**src/rtl/reg_dump_serializer_if.sv**
```systemverilog
// Bundle of control, register-file read port and serial stream signals for reg_dump_serializer.
// The master side is the serializer itself; the slave side is the register file, the requester and the downstream sink.
interface reg_dump_serializer_if #(
  parameter int SIZE = 32
);
  logic            start;
  logic            abort;
  logic [3:0]      first_reg;
  logic [3:0]      last_reg;
  logic [3:0]      r_sel;
  logic [SIZE-1:0] r_value;
  logic            ser_out;
  logic            ser_valid;
  logic            ser_frame;
  logic            ser_ready;
  logic            busy;
  logic            done;

  modport master (
    input  start, abort, first_reg, last_reg, r_value, ser_ready,
    output r_sel, ser_out, ser_valid, ser_frame, busy, done
  );

  modport slave (
    output start, abort, first_reg, last_reg, r_value, ser_ready,
    input  r_sel, ser_out, ser_valid, ser_frame, busy, done
  );
endinterface

```
**src/rtl/reg_dump_serializer.sv**
```systemverilog
// Walks a contiguous (wrapping) register range through one read select and shifts each word out MSB-first.
// Every output comes directly from a flop, so the downstream sees glitch-free stream signals.
module reg_dump_serializer #(
  parameter int SIZE     = 32,
  parameter int NUM_REGS = 16
) (
  input  logic                   clk,
  input  logic                   rst,
  reg_dump_serializer_if.master  bus
);
  localparam int CW = $clog2(SIZE);

  typedef enum logic [1:0] {IDLE, LOAD, SHIFT, DONE} state_t;

  state_t          state;
  logic [3:0]      r_sel;
  logic [3:0]      last_q;
  logic [SIZE-1:0] shift;
  logic [CW-1:0]   cnt;
  logic            ser_out;
  logic            ser_valid;
  logic            ser_frame;
  logic            busy;
  logic            done;

  always_ff @(posedge clk or posedge rst) begin
    if (rst) begin
      state     <= IDLE;
      r_sel     <= '0;
      last_q    <= '0;
      shift     <= '0;
      cnt       <= '0;
      ser_out   <= 1'b0;
      ser_valid <= 1'b0;
      ser_frame <= 1'b0;
      busy      <= 1'b0;
      done      <= 1'b0;
    end else if (state == IDLE) begin
      // abort outranks start, so a simultaneous request is dropped
      if (bus.start && !bus.abort) begin
        last_q <= bus.last_reg;
        r_sel  <= bus.first_reg;
        busy   <= 1'b1;
        state  <= LOAD;
      end
    end else if (bus.abort) begin
      // r_sel deliberately keeps its value so a debugger can see where the dump stopped
      state     <= IDLE;
      ser_out   <= 1'b0;
      ser_valid <= 1'b0;
      ser_frame <= 1'b0;
      busy      <= 1'b0;
      done      <= 1'b0;
    end else begin
      case (state)
        LOAD: begin
          shift     <= bus.r_value;
          cnt       <= CW'(SIZE - 1);
          ser_out   <= bus.r_value[SIZE-1];
          ser_valid <= 1'b1;
          ser_frame <= 1'b1;
          state     <= SHIFT;
        end
        SHIFT: begin
          if (bus.ser_ready) begin
            if (cnt != '0) begin
              shift     <= shift << 1;
              cnt       <= cnt - 1'b1;
              ser_out   <= shift[SIZE-2];
              ser_frame <= 1'b0;
            end else begin
              ser_out   <= 1'b0;
              ser_valid <= 1'b0;
              ser_frame <= 1'b0;
              if (r_sel == last_q) begin
                done  <= 1'b1;
                state <= DONE;
              end else begin
                r_sel <= (r_sel == 4'(NUM_REGS - 1)) ? 4'd0 : r_sel + 4'd1;
                state <= LOAD;
              end
            end
          end
        end
        DONE: begin
          done  <= 1'b0;
          busy  <= 1'b0;
          state <= IDLE;
        end
        default: state <= IDLE;
      endcase
    end
  end

  assign bus.r_sel     = r_sel;
  assign bus.ser_out   = ser_out;
  assign bus.ser_valid = ser_valid;
  assign bus.ser_frame = ser_frame;
  assign bus.busy      = busy;
  assign bus.done      = done;
endmodule
```
**src/flat_wrapper.sv**
```systemverilog
// flat-port wrapper written by rule: the top's interface ports become plain ports
module reg_dump_serializer_flat 
#(
  parameter int SIZE     = 32,
  parameter int NUM_REGS = 16
)
  (clk, rst, bus_start, bus_abort, bus_first_reg, bus_last_reg, bus_r_value, bus_ser_ready, bus_r_sel, bus_ser_out, bus_ser_valid, bus_ser_frame, bus_busy, bus_done);
  reg_dump_serializer_if #(.SIZE(SIZE)) bus_i ();
  input  logic clk;
  input  logic rst;
  input wire logic [$bits(bus_i.start)-1:0] bus_start;
  input wire logic [$bits(bus_i.abort)-1:0] bus_abort;
  input wire logic [$bits(bus_i.first_reg)-1:0] bus_first_reg;
  input wire logic [$bits(bus_i.last_reg)-1:0] bus_last_reg;
  input wire logic [$bits(bus_i.r_value)-1:0] bus_r_value;
  input wire logic [$bits(bus_i.ser_ready)-1:0] bus_ser_ready;
  output wire logic [$bits(bus_i.r_sel)-1:0] bus_r_sel;
  output wire logic [$bits(bus_i.ser_out)-1:0] bus_ser_out;
  output wire logic [$bits(bus_i.ser_valid)-1:0] bus_ser_valid;
  output wire logic [$bits(bus_i.ser_frame)-1:0] bus_ser_frame;
  output wire logic [$bits(bus_i.busy)-1:0] bus_busy;
  output wire logic [$bits(bus_i.done)-1:0] bus_done;
  assign bus_i.start = bus_start;
  assign bus_i.abort = bus_abort;
  assign bus_i.first_reg = bus_first_reg;
  assign bus_i.last_reg = bus_last_reg;
  assign bus_i.r_value = bus_r_value;
  assign bus_i.ser_ready = bus_ser_ready;
  assign bus_r_sel = bus_i.r_sel;
  assign bus_ser_out = bus_i.ser_out;
  assign bus_ser_valid = bus_i.ser_valid;
  assign bus_ser_frame = bus_i.ser_frame;
  assign bus_busy = bus_i.busy;
  assign bus_done = bus_i.done;
  reg_dump_serializer #(.SIZE(SIZE), .NUM_REGS(NUM_REGS)) u_core (.clk(clk), .rst(rst), .bus(bus_i));
endmodule
```
**config.mk**
```make
export PLATFORM = ihp-sg13g2
export DESIGN_NAME = reg_dump_serializer_flat
export DESIGN_NICKNAME = d
export VERILOG_FILES = /design/src/rtl/reg_dump_serializer_if.sv /design/src/rtl/reg_dump_serializer.sv /design/src/flat_wrapper.sv
export SDC_FILE = /design/constraint.sdc
export NUM_CORES = 1
export LEC_CHECK = 0
export BUFFER_PORTS_ARGS = -buffer_cell sg13g2_buf_2
export CORE_AREA = 20 20 119 122
export CTS_BUF_LIST = sg13g2_buf_16
export CTS_CLUSTER_SIZE = 4
export DETAILED_ROUTE_END_ITERATION = 16
export DIE_AREA = 0 0 139 142
export GPL_TIMING_DRIVEN = 0
export PLACE_DENSITY = 0.73
export REMOVE_ABC_BUFFERS = 1
export SYNTH_ARGS = -nofsm -noshare
export SYNTH_HDL_FRONTEND = slang
export SYNTH_SLANG_ARGS = --single-unit
```
**constraint.sdc**
```tcl
create_clock -name clk -period 3.2 [get_ports clk]
set_input_delay 0.64 -clock clk [delete_from_list [all_inputs] [get_ports clk]]
set_output_delay 0.64 -clock clk [all_outputs]
set_load 0.01 [all_outputs]
```
* After elaboration in Yosys (flattened, before gate mapping)
Cells that the tools add are included.
** Cells by class
- Add/subtract/negate cells :: 2
- Equality and inequality tests :: 16
- Mux-type cells :: 41
- Bitwise gates (word level) :: 2
- Reductions and logical operators :: 18
** Operator list (count)
- 31-bit 2-to-1 mux :: 2
- 31-bit one-hot mux with 2 select lines :: 1
- 4-bit 2-to-1 mux :: 8
- 1-bit 2-to-1 mux :: 16
- 2-bit 2-to-1 mux :: 6
- 5-bit 2-to-1 mux :: 2
- 5-bit one-hot mux with 2 select lines :: 1
- 5-bit AND reduction :: 2
- 3-bit nonzero test :: 3
- 2-bit by 1-bit != test with 1-bit output (second input constant) :: 4
- 4-bit by 3-bit != test with 1-bit output (second input constant) :: 2
- 1-bit one-hot mux with 2 select lines :: 4
- 3-bit != test (second input constant) :: 2
- 3-bit AND reduction :: 2
- 6-bit AND reduction :: 1
- 2-bit nonzero test :: 3
- 5-bit nonzero test :: 1
- 5-bit by 1-bit subtractor with 5-bit output (second input constant) :: 1
- 4-bit by 1-bit adder with 4-bit output (second input constant) :: 1
- 2-bit == test (second input constant) :: 2
- 4-bit == test :: 1
- 4-bit == test (second input constant) :: 1
- 2-bit != test (second input constant) :: 2
- 2-bit one-hot mux with 2 select lines :: 1
- 8 further kinds :: 10
** Storage, ports and cells
- Register bits :: 51
- Output and inout bits :: 9
- Logic and storage cells :: 89

* Logic depth before layout (Yosys ltp)
Gate-level depths: netlist of the first run.
- Depth in word-level cells :: 8
- Depth in mapped cells :: 7
- Depth with buffers taken out :: 5

* Worst setup path before layout of the first run
OpenSTA, ideal clock, no wires.
- Path type :: input port to flip-flop
- Start :: input bus_ser_ready
- End :: register u_core.r_sel[0] (netlist: u_core.bus.r_sel[0])
- Arrival time :: 1262 ps
- Required time :: 3078 ps
- Setup slack :: 1816 ps
- Stages :: 6
- Path through :: nor2b_1 -> nand4_1 -> o21ai_1 -> buf_2 -> and3_1 -> nor3_1
** Between the ends
- Longest elaborated chain between the ends :: 2
** Ends and longest elaborated chain
- start, declared :: RTL line flat_wrapper.sv:16 : input wire logic [$bits(bus_i.ser_ready)-1:0] bus_ser_ready;
- 2-bit nonzero test (no line)
- 6-bit AND reduction (no line)
- end signal, assigned :: RTL line reg_dump_serializer.sv:42 : r_sel <= bus.first_reg;
- end signal, assigned :: RTL line reg_dump_serializer.sv:79 : r_sel <= (r_sel == 4'(NUM_REGS - 1)) ? 4'd0 : r_sel + 4'd1;
- end, declared :: RTL line reg_dump_serializer.sv:16 : logic [3:0] r_sel;
Every way passes these cells.
A chain may end at the register's enable or synchronous reset.

* Final worst setup path of the first run
- Start :: register u_core.state[1]
- End :: register u_core.r_sel[0] (netlist: u_core.bus.r_sel[0])
** Between the ends
- Longest elaborated chain between the ends :: 3
- Elaborated cells on any way between the ends :: 10
** Ends and longest elaborated chain
- start, declared :: RTL line reg_dump_serializer.sv:15 : state_t state;
- start signal, assigned :: RTL line reg_dump_serializer.sv:28 : state <= IDLE;
- start signal, assigned :: RTL line reg_dump_serializer.sv:44 : state <= LOAD;
- start signal, assigned :: RTL line reg_dump_serializer.sv:48 : state <= IDLE;
- 2-bit zero test or 2-bit == test (tied branches) :: RTL line reg_dump_serializer.sv:38, reg_dump_serializer.sv:55
- 2-bit by 1-bit != test with 1-bit output (no line) (tied with other cells)
- 6-bit AND reduction (no line)
Parallel ways exist; a longest one is shown, timed or not.

==> qor.log, run 1 <==
qor: run_status.run_status complete, no violations
qor: cells_and_area.final_cell_area 5730 µm²
qor: setup_path.critical_path.n_buffers_inverters 3
qor: cells_and_area.register_area 2500 µm²
qor: placed_design.place_hpwl 7210 µm
qor: cells_and_area.diodes 0
qor: clock_network.clkSlewWorstSetupHoldPaths 0.02 ns
qor: timing.final.min_clock_period 1.69 ns
qor: global_route.grt.overflow.total 0
qor: clock_network.cts_tree built
qor: power_and_ir_drop.max-vdd-ir-drop 0.00385 V
qor: timing.post-route-worst-setup-slack 1.51 ns
qor: placed_design.final_gp_congestion 0.508
qor: placed_design.cell_total_after_placement 366
qor: power_and_ir_drop.netSwitchingPower 0.387 mW
qor: power_and_ir_drop.p_int 1.59 mW
qor: placed_design.placed_cell_area 5300 µm²
qor: route.drt.antenna.violating_nets 0
qor: timing.worst_pin_slew 0.386 ns
qor: cells_and_area.layout-drive-gt1-share 0.171
qor: power_and_ir_drop.power_density 346 nW/µm²
qor: setup_path.crit_arrival 1.73 ns
qor: cells_and_area.multi_input_area 1990 µm²
qor: synth.mappedNetlistArea 4720 µm²
qor: route.detailroute.via_count 2250
qor: clock_network.post-cts-setup-buffers 0
qor: synth.netlist_instances 296
qor: die.floorplan.die.width 139 µm
qor: global_route.global_route_wire_length_before_repair 14900 µm
qor: global_route.groute.usage.overall 0.0682
qor: clock_network.tritoncts.num_buffers 9
qor: die.dieHeight 142 µm
qor: timing.fmax 591 MHz
qor: timing.fanout_violations 0
qor: cells_and_area.flow.area_growth_from_synthesis 21.5%
qor: clock_network.cts.path.max_buffers 2
qor: global_route.first_global_vias 2341
qor: worst_hold_path.worstHoldPathType reg2reg
qor: synth.netlist-cell-type-count 26
qor: clock_network.clock-root-buffer sg13g2_buf_16
qor: die.well_tap_count 0
qor: route.drc_errors 0
qor: global_route.antenna_found_initial 0
qor: route.drt_first_iter_violations 124
qor: setup_path.critical_path_cell_list buf_1, nor2b_1, buf_1, buf_1, nand4_1, o21ai_1, and3_1, nor3_1
qor: synth.synth.ff_latch_count 51
qor: setup_path.most_frequent_cell_on_the_critical_path sg13g2_buf_1
qor: timing.fin_skew 0.00188 ns
qor: run.max_cap_violations 0
qor: timing.hold_viol_final 0
qor: synth.ys_warn_count 1
qor: setup_path.timing.reg2reg.setup_slack 1.51 ns
qor: clock_network.clock_sinks 51
qor: setup_path.slowest_cell_delay_on_critical_path 0.35 ns
qor: setup_path.timing.critical_path.required 3.24 ns
qor: setup_path.end_kind register
qor: global_route.grt_max_degree 9
qor: clock_network.count_of_instances_resized_after_the_clock_tree_is_built 0
qor: power_and_ir_drop.p_seq_frac 0.569
qor: timing.worst_slew_margin_rel 0.846
qor: synth.synth.yosys.seq_area_share 0.530
qor: placed_design.buffers_added_on_ports 53
qor: die.floorplan.rows 26
qor: die.start_util 0.488
qor: timing.setup_viol 0
qor: route.finalWirelength 9430 µm
qor: power_and_ir_drop.clkPwrFrac 0.305
qor: setup_path.critical_path_peak_fanout 8
qor: placed_design.place_ws 1.39 ns
qor: die.io_pins 54
qor: die.core_area 9670 µm²
qor: setup_path.critical-path-top-delay-family simple AND/OR/NAND/NOR gates
qor: power_and_ir_drop.power.leakage 279 nW
qor: cells_and_area.fillerInstances 541
qor: cells_and_area.layout.cells.non_filler 380
qor: power_and_ir_drop.swShare 0.195
qor: power_and_ir_drop.part_of_the_total_power_dissipated_in_combinational_logic 0.125
qor: setup_path.critPathLaunchType register
qor: timing.grt_setup_unrepaired false
qor: route.drt_pre_antenna_iters 4
qor: route.avgViaCountPerCell 5.92
qor: synth.post_synth.cell_area_avg 15.9 µm²
qor: clock_network.cts_hold_buf 0
qor: timing.drv_slew 0
qor: cells_and_area.nets 422
qor: clock_network.clock_tree.htree_level_count 3
qor: timing.final_min_period_over_clock_period 0.529
qor: route.avgRoutedWirePerCell 24.8 µm
qor: die.fp.dieArea 19700 µm²
qor: timing.setup_total_negative_slack 0 ns
qor: setup_path.cpMaxStageDelayCell sg13g2_o21ai_1
qor: clock_network.clk-insertion-delay-late 0.16 ns
qor: setup_path.worstSetupPathType reg2reg
[placed cells by master, fill, tap and decap left out, types with 5 or more instances in the layout]
master / n
sg13g2_a21oi_1: 68
sg13g2_buf_2: 53
sg13g2_dfrbpq_1: 51
sg13g2_buf_1: 37
sg13g2_nor2_1: 35
sg13g2_and2_1: 32
sg13g2_o21ai_1: 22
sg13g2_inv_1: 15
sg13g2_nand2_1: 14
sg13g2_buf_16: 9
sg13g2_mux2_1: 6
sg13g2_nand2b_1: 5
sg13g2_a22oi_1: 5
[through the flow]
| stage | power, mW | hold slack [ns] | utilization |
|---|---|---|---|
| 2_1_floorplan | 1.28 | 0.280 | - |
| 3_3_place_gp | 1.35 | 0.284 | 0.520 |
| 3_5_place_dp | 1.38 | 0.292 | 0.548 |
| 4_1_cts | 1.99 | 0.301 | 0.593 |
| 5_1_grt | 2.06 | 0.318 | 0.593 |
| 6_report | 1.98 | 0.300 | 0.593 |
[routing by layer]
| metal | track usage | wire [µm] | part of all wire | up-vias |
|---|---|---|---|---|
| Metal1 | - | - | - | 1214 |
| Metal2 | 0.178 | 5050 | 0.54 | 1005 |
| Metal3 | 0.105 | 4220 | 0.45 | 31 |
| Metal4 | 0 | 164 | 0.017 | 0 |
| Metal5 | 0 | 0 | 0 | - |
[worst min-delay path, cell delays in order (launching register included)]
cell             delay (ns)
sg13g2_dfrbpq_1        0.17
sg13g2_nor2_1          0.06
sg13g2_a21oi_1         0.04
[final cells by class]
class	count	share of cell area
Clock buffer	9	0.0712
Sequential cell	51	0.436
Inverter	10	0.00950
Clock inverter	5	0.00475
Multi-Input combinational cell	215	0.348
Timing Repair Buffer	90	0.131
[sequential cells by signal, summed over array words and instances (netlist names)]
signal,count
u_core.bus.busy,1
u_core.bus.ser_out,1
u_core.shift,31
u_core.last_q,4
u_core.bus.ser_valid,1
u_core.bus.done,1
u_core.cnt,5
u_core.bus.r_sel,4
u_core.bus.ser_frame,1
u_core.state,2
[final timing paths]
| check | start | endpoint | cells past startpoint |
|---|---|---|---|
| max reg2reg | u_core.state[1] | u_core.bus.r_sel[0] | 8 |
| min reg2reg | u_core.shift[25] | u_core.shift[25] | 2 |
| max in group asynchronous | rst | u_core.shift[20] | 5 |
| min | u_core.shift[25] | u_core.shift[25] | 2 |
| min in group asynchronous | rst | u_core.shift[24] | 3 |
| max | u_core.state[1] | u_core.bus.r_sel[0] | 8 |
[Yosys cell counts, drive strengths merged]
master | instances | area, µm²
a21oi | 69 | 631
dfrbpq | 51 | 2500
nor2 | 36 | 265
and2 | 32 | 290
o21ai | 22 | 200
buf | 20 | 169
nand2 | 14 | 102
inv | 10 | 54.4
mux2 | 6 | 109
a22oi | 5 | 54.2
nand2b | 5 | 45.4
nand3 | 4 | 36.3
nor3 | 4 | 36.3
xor2 | 4 | 58.1
a21o | 3 | 38.1
nor2b | 3 | 27.2
nor4 | 3 | 43.5
and3 | 2 | 25.4
nand3b | 1 | 12.7
nand4 | 1 | 10.9
or2 | 1 | 9.07
[power by group through the flow]
stage | sequential, mW | clock, mW | combinational (mW)
after floorplan | 1.12 | 0 | 0.152
after global placement | 1.13 | 0 | 0.222
after detailed placement | 1.13 | 0 | 0.248
after CTS | 1.13 | 0.613 | 0.251
after global routing | 1.14 | 0.635 | 0.279
final | 1.13 | 0.605 | 0.248
[cells by family (layout without fill, tap and decap cells)]
| kind of cell | count (synthesis) | in the layout | share of synthesized area |
|---|---|---|---|
| buf+inv | 30 | 114 | 0.0473 |
| flops | 51 | 51 | 0.530 |
| xor+xnor | 4 | 4 | 0.0123 |
| compound gates | 99 | 99 | 0.196 |
| mux | 6 | 6 | 0.0231 |
| simple gates | 106 | 106 | 0.192 |
No activity file was read; power rests on OpenSTA's default activity.
==> inputs of run 2 (changes only) <==
clock period = 1.8 ns   (was 3.2 ns; I/O delays follow)
==> run 2 against run 1 <==
Critical path depth is 1 higher. First-iteration DRC count fell by 4.0%. Critical endpoint unchanged. Count of clock-buffer cells in the layout unchanged. Highest routed layer unchanged.
==> qor.log, run 2 (synthesis gave the netlist of run 1 again) <==
qor: die.well_tap_count 0 [unchanged]
qor: timing.final_min_period_over_clock_period 0.876 [+0.347]
qor: route.route.metal3.wl 4210 µm [-0.24%]
qor: setup_path.cpMaxStageDelayCell sg13g2_buf_1
qor: placed_design.final_gp_congestion 0.508 [unchanged]
qor: power_and_ir_drop.power_density 613 nW/µm² [+77%]
qor: setup_path.timing.critical_path.from u_core.state[1]
qor: cells_and_area.fillerInstances 538 [-0.55%]
qor: route.avgRoutedWirePerCell 24.7 µm [-0.37%]
qor: timing.fmax 634 MHz [+7.3%]
qor: timing.fin_skew 0.00249 ns [+0.000609 ns]
qor: clock_network.clock-root-buffer sg13g2_buf_16
qor: die.io_pins 54 [unchanged]
qor: route.avgViaCountPerCell 5.98 [+1.1%]
qor: setup_path.critical_path_cell_list buf_1, nor2b_1, buf_1, buf_1, nand4_1, o21ai_1, buf_2, and3_1, nor3_1
qor: setup_path.end_kind register
qor: route.wl_metal4 179 µm [+9.1%]
qor: cells_and_area.largest_reg_flops 31 [unchanged]
qor: die.fp.dieArea 19700 µm² [unchanged]
qor: setup_path.most_frequent_cell_on_the_critical_path sg13g2_buf_1
qor: cells_and_area.largest_register u_core.shift
qor: global_route.grt.overflow.total 0 [unchanged]
qor: cells_and_area.layout-drive-gt1-share 0.173 [+0.00218]
qor: timing.worst_pin_slew 0.391 ns [+0.00559 ns]
qor: cells_and_area.most-common-layout-cells 68 x sg13g2_a21oi_1, 54 x sg13g2_buf_2, 51 x sg13g2_dfrbpq_1
qor: timing.grt_setup_unrepaired false
qor: worst_hold_path.worstHoldPathType reg2reg
qor: global_route.groute.usage.overall 0.0682 [unchanged]
qor: route.detailroute.via_count 2280 [+1.3%]
qor: route.drc_errors 0 [unchanged]
qor: timing.setup_viol 0 [unchanged]
qor: cells_and_area.flow.area_growth_from_synthesis 21.7%
qor: setup_path.timing.critical_path.required 1.84 ns [-1.40 ns]
qor: cells_and_area.nets 423 [+0.24%]
qor: timing.hold_ws 0.302 ns [+0.00157 ns]
qor: die.start_util 0.488 [unchanged]
qor: worst_hold_path.hp_start u_core.shift[5]
qor: clock_network.clock_tree.htree_level_count 3 [unchanged]
qor: die.floorplan.rows 26 [unchanged]
qor: cells_and_area.diodes 0 [unchanged]
qor: timing.fanout_violations 0 [unchanged]
qor: timing.worst_slew_margin_rel 0.844 [-0.00223]
qor: route.total_routed_wire_length_on_the_metal2_layer 5030 µm [-0.32%]
qor: cells_and_area.layout_commonest_cell sg13g2_a21oi_1
qor: global_route.first_global_vias 2341 [unchanged]
qor: power_and_ir_drop.power.leakage 279 nW [about the same]
qor: power_and_ir_drop.max-vdd-ir-drop 0.00685 V [+78%]
qor: placed_design.buffers_added_on_ports 53 [unchanged]
qor: timing.final.min_clock_period 1.58 ns [-0.116 ns]
qor: power_and_ir_drop.swShare 0.195 [-0.000456]
qor: clock_network.cts_tree built
qor: run_status.run_status complete, no violations
qor: global_route.global_route_wire_length_before_repair 14900 µm [unchanged]
qor: setup_path.critPathLaunchType register
qor: clock_network.count_of_instances_resized_after_the_clock_tree_is_built 0 [unchanged]
qor: setup_path.slowest_cell_delay_on_critical_path 0.19 ns [-0.16 ns]
qor: route.finalWirelength 9420 µm [-0.11%]
qor: setup_path.critical_path_peak_fanout 8 [unchanged]
qor: power_and_ir_drop.netSwitchingPower 0.687 mW [+77%]
qor: setup_path.start_of_the_worst_register_to_register_path u_core.state[1]
qor: route.drt_first_iter_violations 119 [-4.0%]
qor: clock_network.clkSlewWorstSetupHoldPaths 0.02 ns [about the same]
qor: timing.setup_total_negative_slack 0 ns [unchanged]
qor: run.max_cap_violations 0 [unchanged]
qor: timing.hold_viol_final 0 [unchanged]
qor: setup_path.worstSetupPathType reg2reg
qor: clock_network.cts.path.max_buffers 2 [unchanged]
qor: timing.drv_slew 0 [unchanged]
qor: global_route.antenna_found_initial 0 [unchanged]
qor: route.top_layer Metal4
qor: clock_network.clk-insertion-delay-late 0.16 ns [about the same]
qor: die.floorplan.die.width 139 µm [unchanged]
qor: power_and_ir_drop.p_int 2.83 mW [+78%]
qor: setup_path.crit_arrival 1.62 ns [-0.11 ns]
qor: clock_network.tritoncts.num_buffers 9 [unchanged]
qor: cells_and_area.layout_top_registers u_core.shift: 31 flops, u_core.cnt: 5 flops
qor: power_and_ir_drop.p_seq_frac 0.570 [about the same]
qor: route.drt_pre_antenna_iters 4 [unchanged]
qor: power_and_ir_drop.clkPwrFrac 0.305 [about the same]
qor: placed_design.place_hpwl 7210 µm [unchanged]
qor: power_and_ir_drop.part_of_the_total_power_dissipated_in_combinational_logic 0.126 [about the same]
qor: clock_network.clock_sinks 51 [unchanged]
qor: route.drt.antenna.violating_nets 0 [unchanged]
qor: die.dieHeight 142 µm [unchanged]
qor: die.core_area 9670 µm² [unchanged]
qor: global_route.grt_max_degree 9 [unchanged]
==> run 2: changes by cell type in the layout (fill, tap and decap cells not counted) <==
cell / delta
sg13g2_buf_2: +1
==> run 2: through the flow <==
stage / cell area (µm²) / utilization / power, mW / setup WS (ns) / cells
final: 5740 / 0.594 / 3.52 / 0.223 / 381
after global routing: 5740 / 0.594 / 3.66 / 0.105 / 381
after CTS: 5730 / 0.593 / 3.54 / 0.122 / 380
after detailed placement: 5300 / 0.548 / 2.46 / 0.136 / 366
after global placement: 5030 / 0.520 / 2.41 / -0.723 / 329
after floorplan: 4550 / - / 2.27 / -0.0333 / 276
==> run 2: layer usage <==
| layer | global-route usage | up-vias |
|---|---|---|
| Metal5 | 0 | - |
| Metal3 | 0.105 | 40 |
| Metal1 | - | 1216 |
| Metal2 | 0.178 | 1024 |
| Metal4 | 0 | 0 |
==> run 2: final timing paths <==
path | end | cells after the start | slack, ns
hold reg to reg | u_core.shift[5] | 2 | 0.30
max in group asynchronous | u_core.shift[20] | 5 | 0.68
setup / recovery | u_core.bus.r_sel[0] | 9 | 0.22
hold / removal | u_core.shift[5] | 2 | 0.30
min in group asynchronous | u_core.shift[23] | 3 | 0.55
setup reg to reg | u_core.bus.r_sel[0] | 9 | 0.22
==> run 2: repair_timing <==
action,4_1_cts,5_1_grt
hold buffers,0,0
setup buffers,0,1
setup endpoints to repair,0,3
endpoints found under the hold margin,0,0
==> run 2: power groups by stage <==
stage	Clock [mW]	Sequential, mW	Combinational, mW
4_1_cts	1.09	2.01	0.446
5_1_grt	1.13	2.03	0.497
3_3_place_gp	0	2.01	0.394
2_1_floorplan	0	2.00	0.271
6_report	1.07	2.01	0.442
3_5_place_dp	0	2.01	0.441
==> run 2: layout make-up <==
class                      count  area, µm²  share of cell area
inverter                      10       54.4             0.00948
multi-input combinational    215       1990               0.347
timing repair buffer          91        758               0.132
clock buffer                   9        408              0.0711
clock inverter                 5       27.2             0.00474
sequential                    51       2500               0.435
==> run 2: critical path: cells and delay by family, from the launching register on <==
| family | cells | cell delay (ns) |
|---|---|---|
| AND/OR/NAND/NOR | 4 | 0.50 |
| flip-flops | 1 | 0.17 |
| AO/OA/AOI/OAI | 1 | 0.16 |
| buffers and inverters | 4 | 0.63 |
==> inputs of run 3 (changes only) <==
clock period = 1.6 ns   (was 1.8 ns; I/O delays follow)
==> run 3 against run 2 <==
Setup slack lost 0.080 ns. Largest power group unchanged. Hold slack got worse by 0.0016 ns. Critical path type unchanged. Total power increased by 13%.
==> qor.log, run 3 (synthesis gave the netlist of run 1 again) <==
qor: timing.setup_total_negative_slack 0 ns [unchanged]
qor: setup_path.cpMaxStageDelayCell sg13g2_mux2_1
qor: cells_and_area.layout_top_registers u_core.shift: 31 flops, u_core.cnt: 5 flops
qor: run.max_cap_violations 0 [unchanged]
qor: power_and_ir_drop.max-vdd-ir-drop 0.00770 V [+12%]
qor: cells_and_area.largest_reg_flops 31 [unchanged]
qor: timing.worst_pin_slew 0.388 ns [-0.00358 ns]
qor: setup_path.critical_path.n_buffers_inverters 4 [unchanged]
qor: route.drc_errors 0 [unchanged]
qor: clock_network.clk-insertion-delay-late 0.16 ns [about the same]
qor: placed_design.place_hpwl 7210 µm [unchanged]
qor: timing.post-route-worst-setup-slack 0.143 ns [-0.0803 ns]
qor: route.drt_pre_antenna_iters 4 [unchanged]
qor: timing.hold_ws 0.300 ns [-0.00157 ns]
qor: clock_network.clkSlewWorstSetupHoldPaths 0.02 ns [about the same]
qor: worst_hold_path.worst_hold_path.num_cells 2 [unchanged]
qor: cells_and_area.largest_register u_core.shift
qor: setup_path.end_kind register
qor: global_route.grt_max_degree 9 [unchanged]
qor: timing.hold_viol_final 0 [unchanged]
qor: timing.fmax 686 MHz [+8.2%]
qor: power_and_ir_drop.power_density 690 nW/µm² [+12%]
qor: setup_path.worstSetupPathType reg2reg
qor: setup_path.timing.reg2reg.setup_slack 0.14 ns [-0.08 ns]
qor: timing.worst_slew_margin_rel 0.845 [+0.00143]
qor: cells_and_area.nets 423 [unchanged]
qor: cells_and_area.most-common-layout-cells 68 x sg13g2_a21oi_1, 56 x sg13g2_buf_2, 51 x sg13g2_dfrbpq_1
qor: global_route.antenna_found_initial 0 [unchanged]
qor: worst_hold_path.hp_start u_core.shift[25]
qor: die.core_area 9670 µm² [unchanged]
qor: setup_path.critPathLaunchType register
qor: clock_network.clock_sinks 51 [unchanged]
qor: setup_path.timing.critical_path.required 1.64 ns [-0.20 ns]
qor: setup_path.crit-reg2reg-capture u_core.shift[1]
qor: setup_path.rr_worst_depth 8 [-1]
qor: power_and_ir_drop.power.leakage 278 nW [about the same]
qor: die.io_pins 54 [unchanged]
qor: cells_and_area.diodes 0 [unchanged]
qor: clock_network.clock-root-buffer sg13g2_buf_16
qor: setup_path.critical-path-top-delay-family buffers and inverters
qor: setup_path.most_frequent_cell_on_the_critical_path sg13g2_buf_1
qor: run_status.run_status complete, no violations
qor: route.drt.antenna.violating_nets 0 [unchanged]
qor: route.avgViaCountPerCell 5.97 [-0.22%]
qor: cells_and_area.layout-drive-gt1-share 0.178 [+0.00525]
qor: worst_hold_path.whs_endpoint u_core.shift[25]
qor: timing.drv_slew 0 [unchanged]
qor: cells_and_area.flow.area_growth_from_synthesis 21.8% [about the same]
qor: timing.final_min_period_over_clock_period 0.911 [+0.0347]
qor: die.well_tap_count 0 [unchanged]
qor: die.floorplan.rows 26 [unchanged]
qor: route.finalWirelength 9430 µm [about the same]
qor: clock_network.clock_tree.htree_level_count 3 [unchanged]
qor: timing.grt_setup_unrepaired false
qor: route.drt_first_iter_violations 124 [+4.2%]
qor: setup_path.critical_path_peak_fanout 8 [unchanged]
qor: clock_network.cts.path.max_buffers 2 [unchanged]
qor: setup_path.slowest_cell_delay_on_critical_path 0.21 ns [+0.02 ns]
qor: setup_path.start_of_the_worst_register_to_register_path u_core.state[0]
qor: setup_path.crit_arrival 1.50 ns [-0.12 ns]
qor: timing.setup_viol 0 [unchanged]
qor: worst_hold_path.worstHoldPathType reg2reg
qor: cells_and_area.layout_commonest_cell sg13g2_a21oi_1
qor: placed_design.buffers_added_on_ports 53 [unchanged]
qor: route.avgRoutedWirePerCell 24.7 µm [about the same]
qor: setup_path.critical_path_cell_list buf_1, nand3b_1, a21o_1, a21oi_2, buf_1, buf_1, buf_1, mux2_1
qor: clock_network.cts_hold_buf 0 [unchanged]
qor: global_route.global_route_wire_length_before_repair 14900 µm [+0.15%]
qor: die.start_util 0.488 [unchanged]
qor: placed_design.place_ws -0.0636 ns [-0.200 ns]
qor: timing.fin_skew 0.00193 ns [-0.000557 ns]
qor: timing.final.min_clock_period 1.46 ns [-0.120 ns]
qor: global_route.first_global_vias 2347 [+0.26%]
qor: global_route.groute.usage.overall 0.0683 [+0.000103]
qor: route.detailroute.via_count 2275 [-0.22%]
qor: clock_network.cts_tree built
qor: clock_network.tritoncts.num_buffers 9 [unchanged]
qor: power_and_ir_drop.finalPower 3.96 mW [+13%]
qor: die.fp.dieArea 19700 µm² [unchanged]
qor: die.floorplan.die.width 139 µm [unchanged]
qor: timing.fanout_violations 0 [unchanged]
qor: die.dieHeight 142 µm [unchanged]
qor: placed_design.final_gp_congestion 0.508 [unchanged]
qor: global_route.grt.overflow.total 0 [unchanged]
run 3: cell types whose count changed in the layout (fill, tap and decap cells not counted):
cell / delta
sg13g2_buf_2: +2
sg13g2_buf_1: -2
run 3: tightest hold or removal path, stage by stage, from the launching register on:
cell	delay (ns)
sg13g2_dfrbpq_1	0.17
sg13g2_nor2_1	0.06
sg13g2_a21oi_1	0.04
run 3: how the worst max path moves through the flow:
| stage | from | end | slack [ns] | cells past startpoint |
|---|---|---|---|---|
| 5_1_grt | u_core.state[0] | u_core.shift[1] | 0.007 | 8 |
| 2_1_floorplan | u_core.state[1] | u_core.bus.r_sel[0] | -0.23 | 5 |
| 3_5_place_dp | u_core.state[1] | u_core.bus.r_sel[0] | -0.06 | 8 |
| 4_1_cts | u_core.state[1] | u_core.bus.r_sel[0] | 0.06 | 9 |
| 3_3_place_gp | u_core.state[1] | u_core.bus.r_sel[0] | -0.92 | 5 |
| 6_report | u_core.state[0] | u_core.shift[1] | 0.14 | 8 |
run 3: what timing repair did:
action,4_1_cts,5_1_grt
pin swaps,1,0
hold endpoints to repair,0,0
gates cloned,0,0
setup buffers,1,0
resized for setup,0,2
endpoints found under the setup margin,4,4
run 3: power breakdown:
part           internal (mW)  switching, mW
sequential              2.12          0.133
clock                  0.827          0.382
combinational          0.240          0.258
total                   3.19          0.773
run 3: layer usage:
metal   vias up  share of wire  routed length [µm]  global-route usage
Metal1     1216              -                   -                   -
Metal5        -              0                   0                   0
Metal2     1029           0.53                5030               0.178
Metal3       30           0.45                4250               0.105
Metal4        0          0.016                 151                   0
run 3: through the flow:
stage / std cells / instance area [µm²] / util
after floorplan: 276 / 4550 / -
after global placement: 329 / 5030 / 0.520
after detailed placement: 366 / 5300 / 0.548
after CTS: 381 / 5740 / 0.594
after global routing: 381 / 5740 / 0.594
final: 381 / 5740 / 0.594
run 3: layout make-up:
| cell class | instances | area [µm²] |
|---|---|---|
| fill | 538 | 3930 |
| sequential | 51 | 2500 |
| multi-input combinational | 215 | 1990 |
| timing repair buffer | 91 | 762 |
| clock buffer | 9 | 408 |
| inverter | 10 | 54.4 |
| clock inverter | 5 | 27.2 |
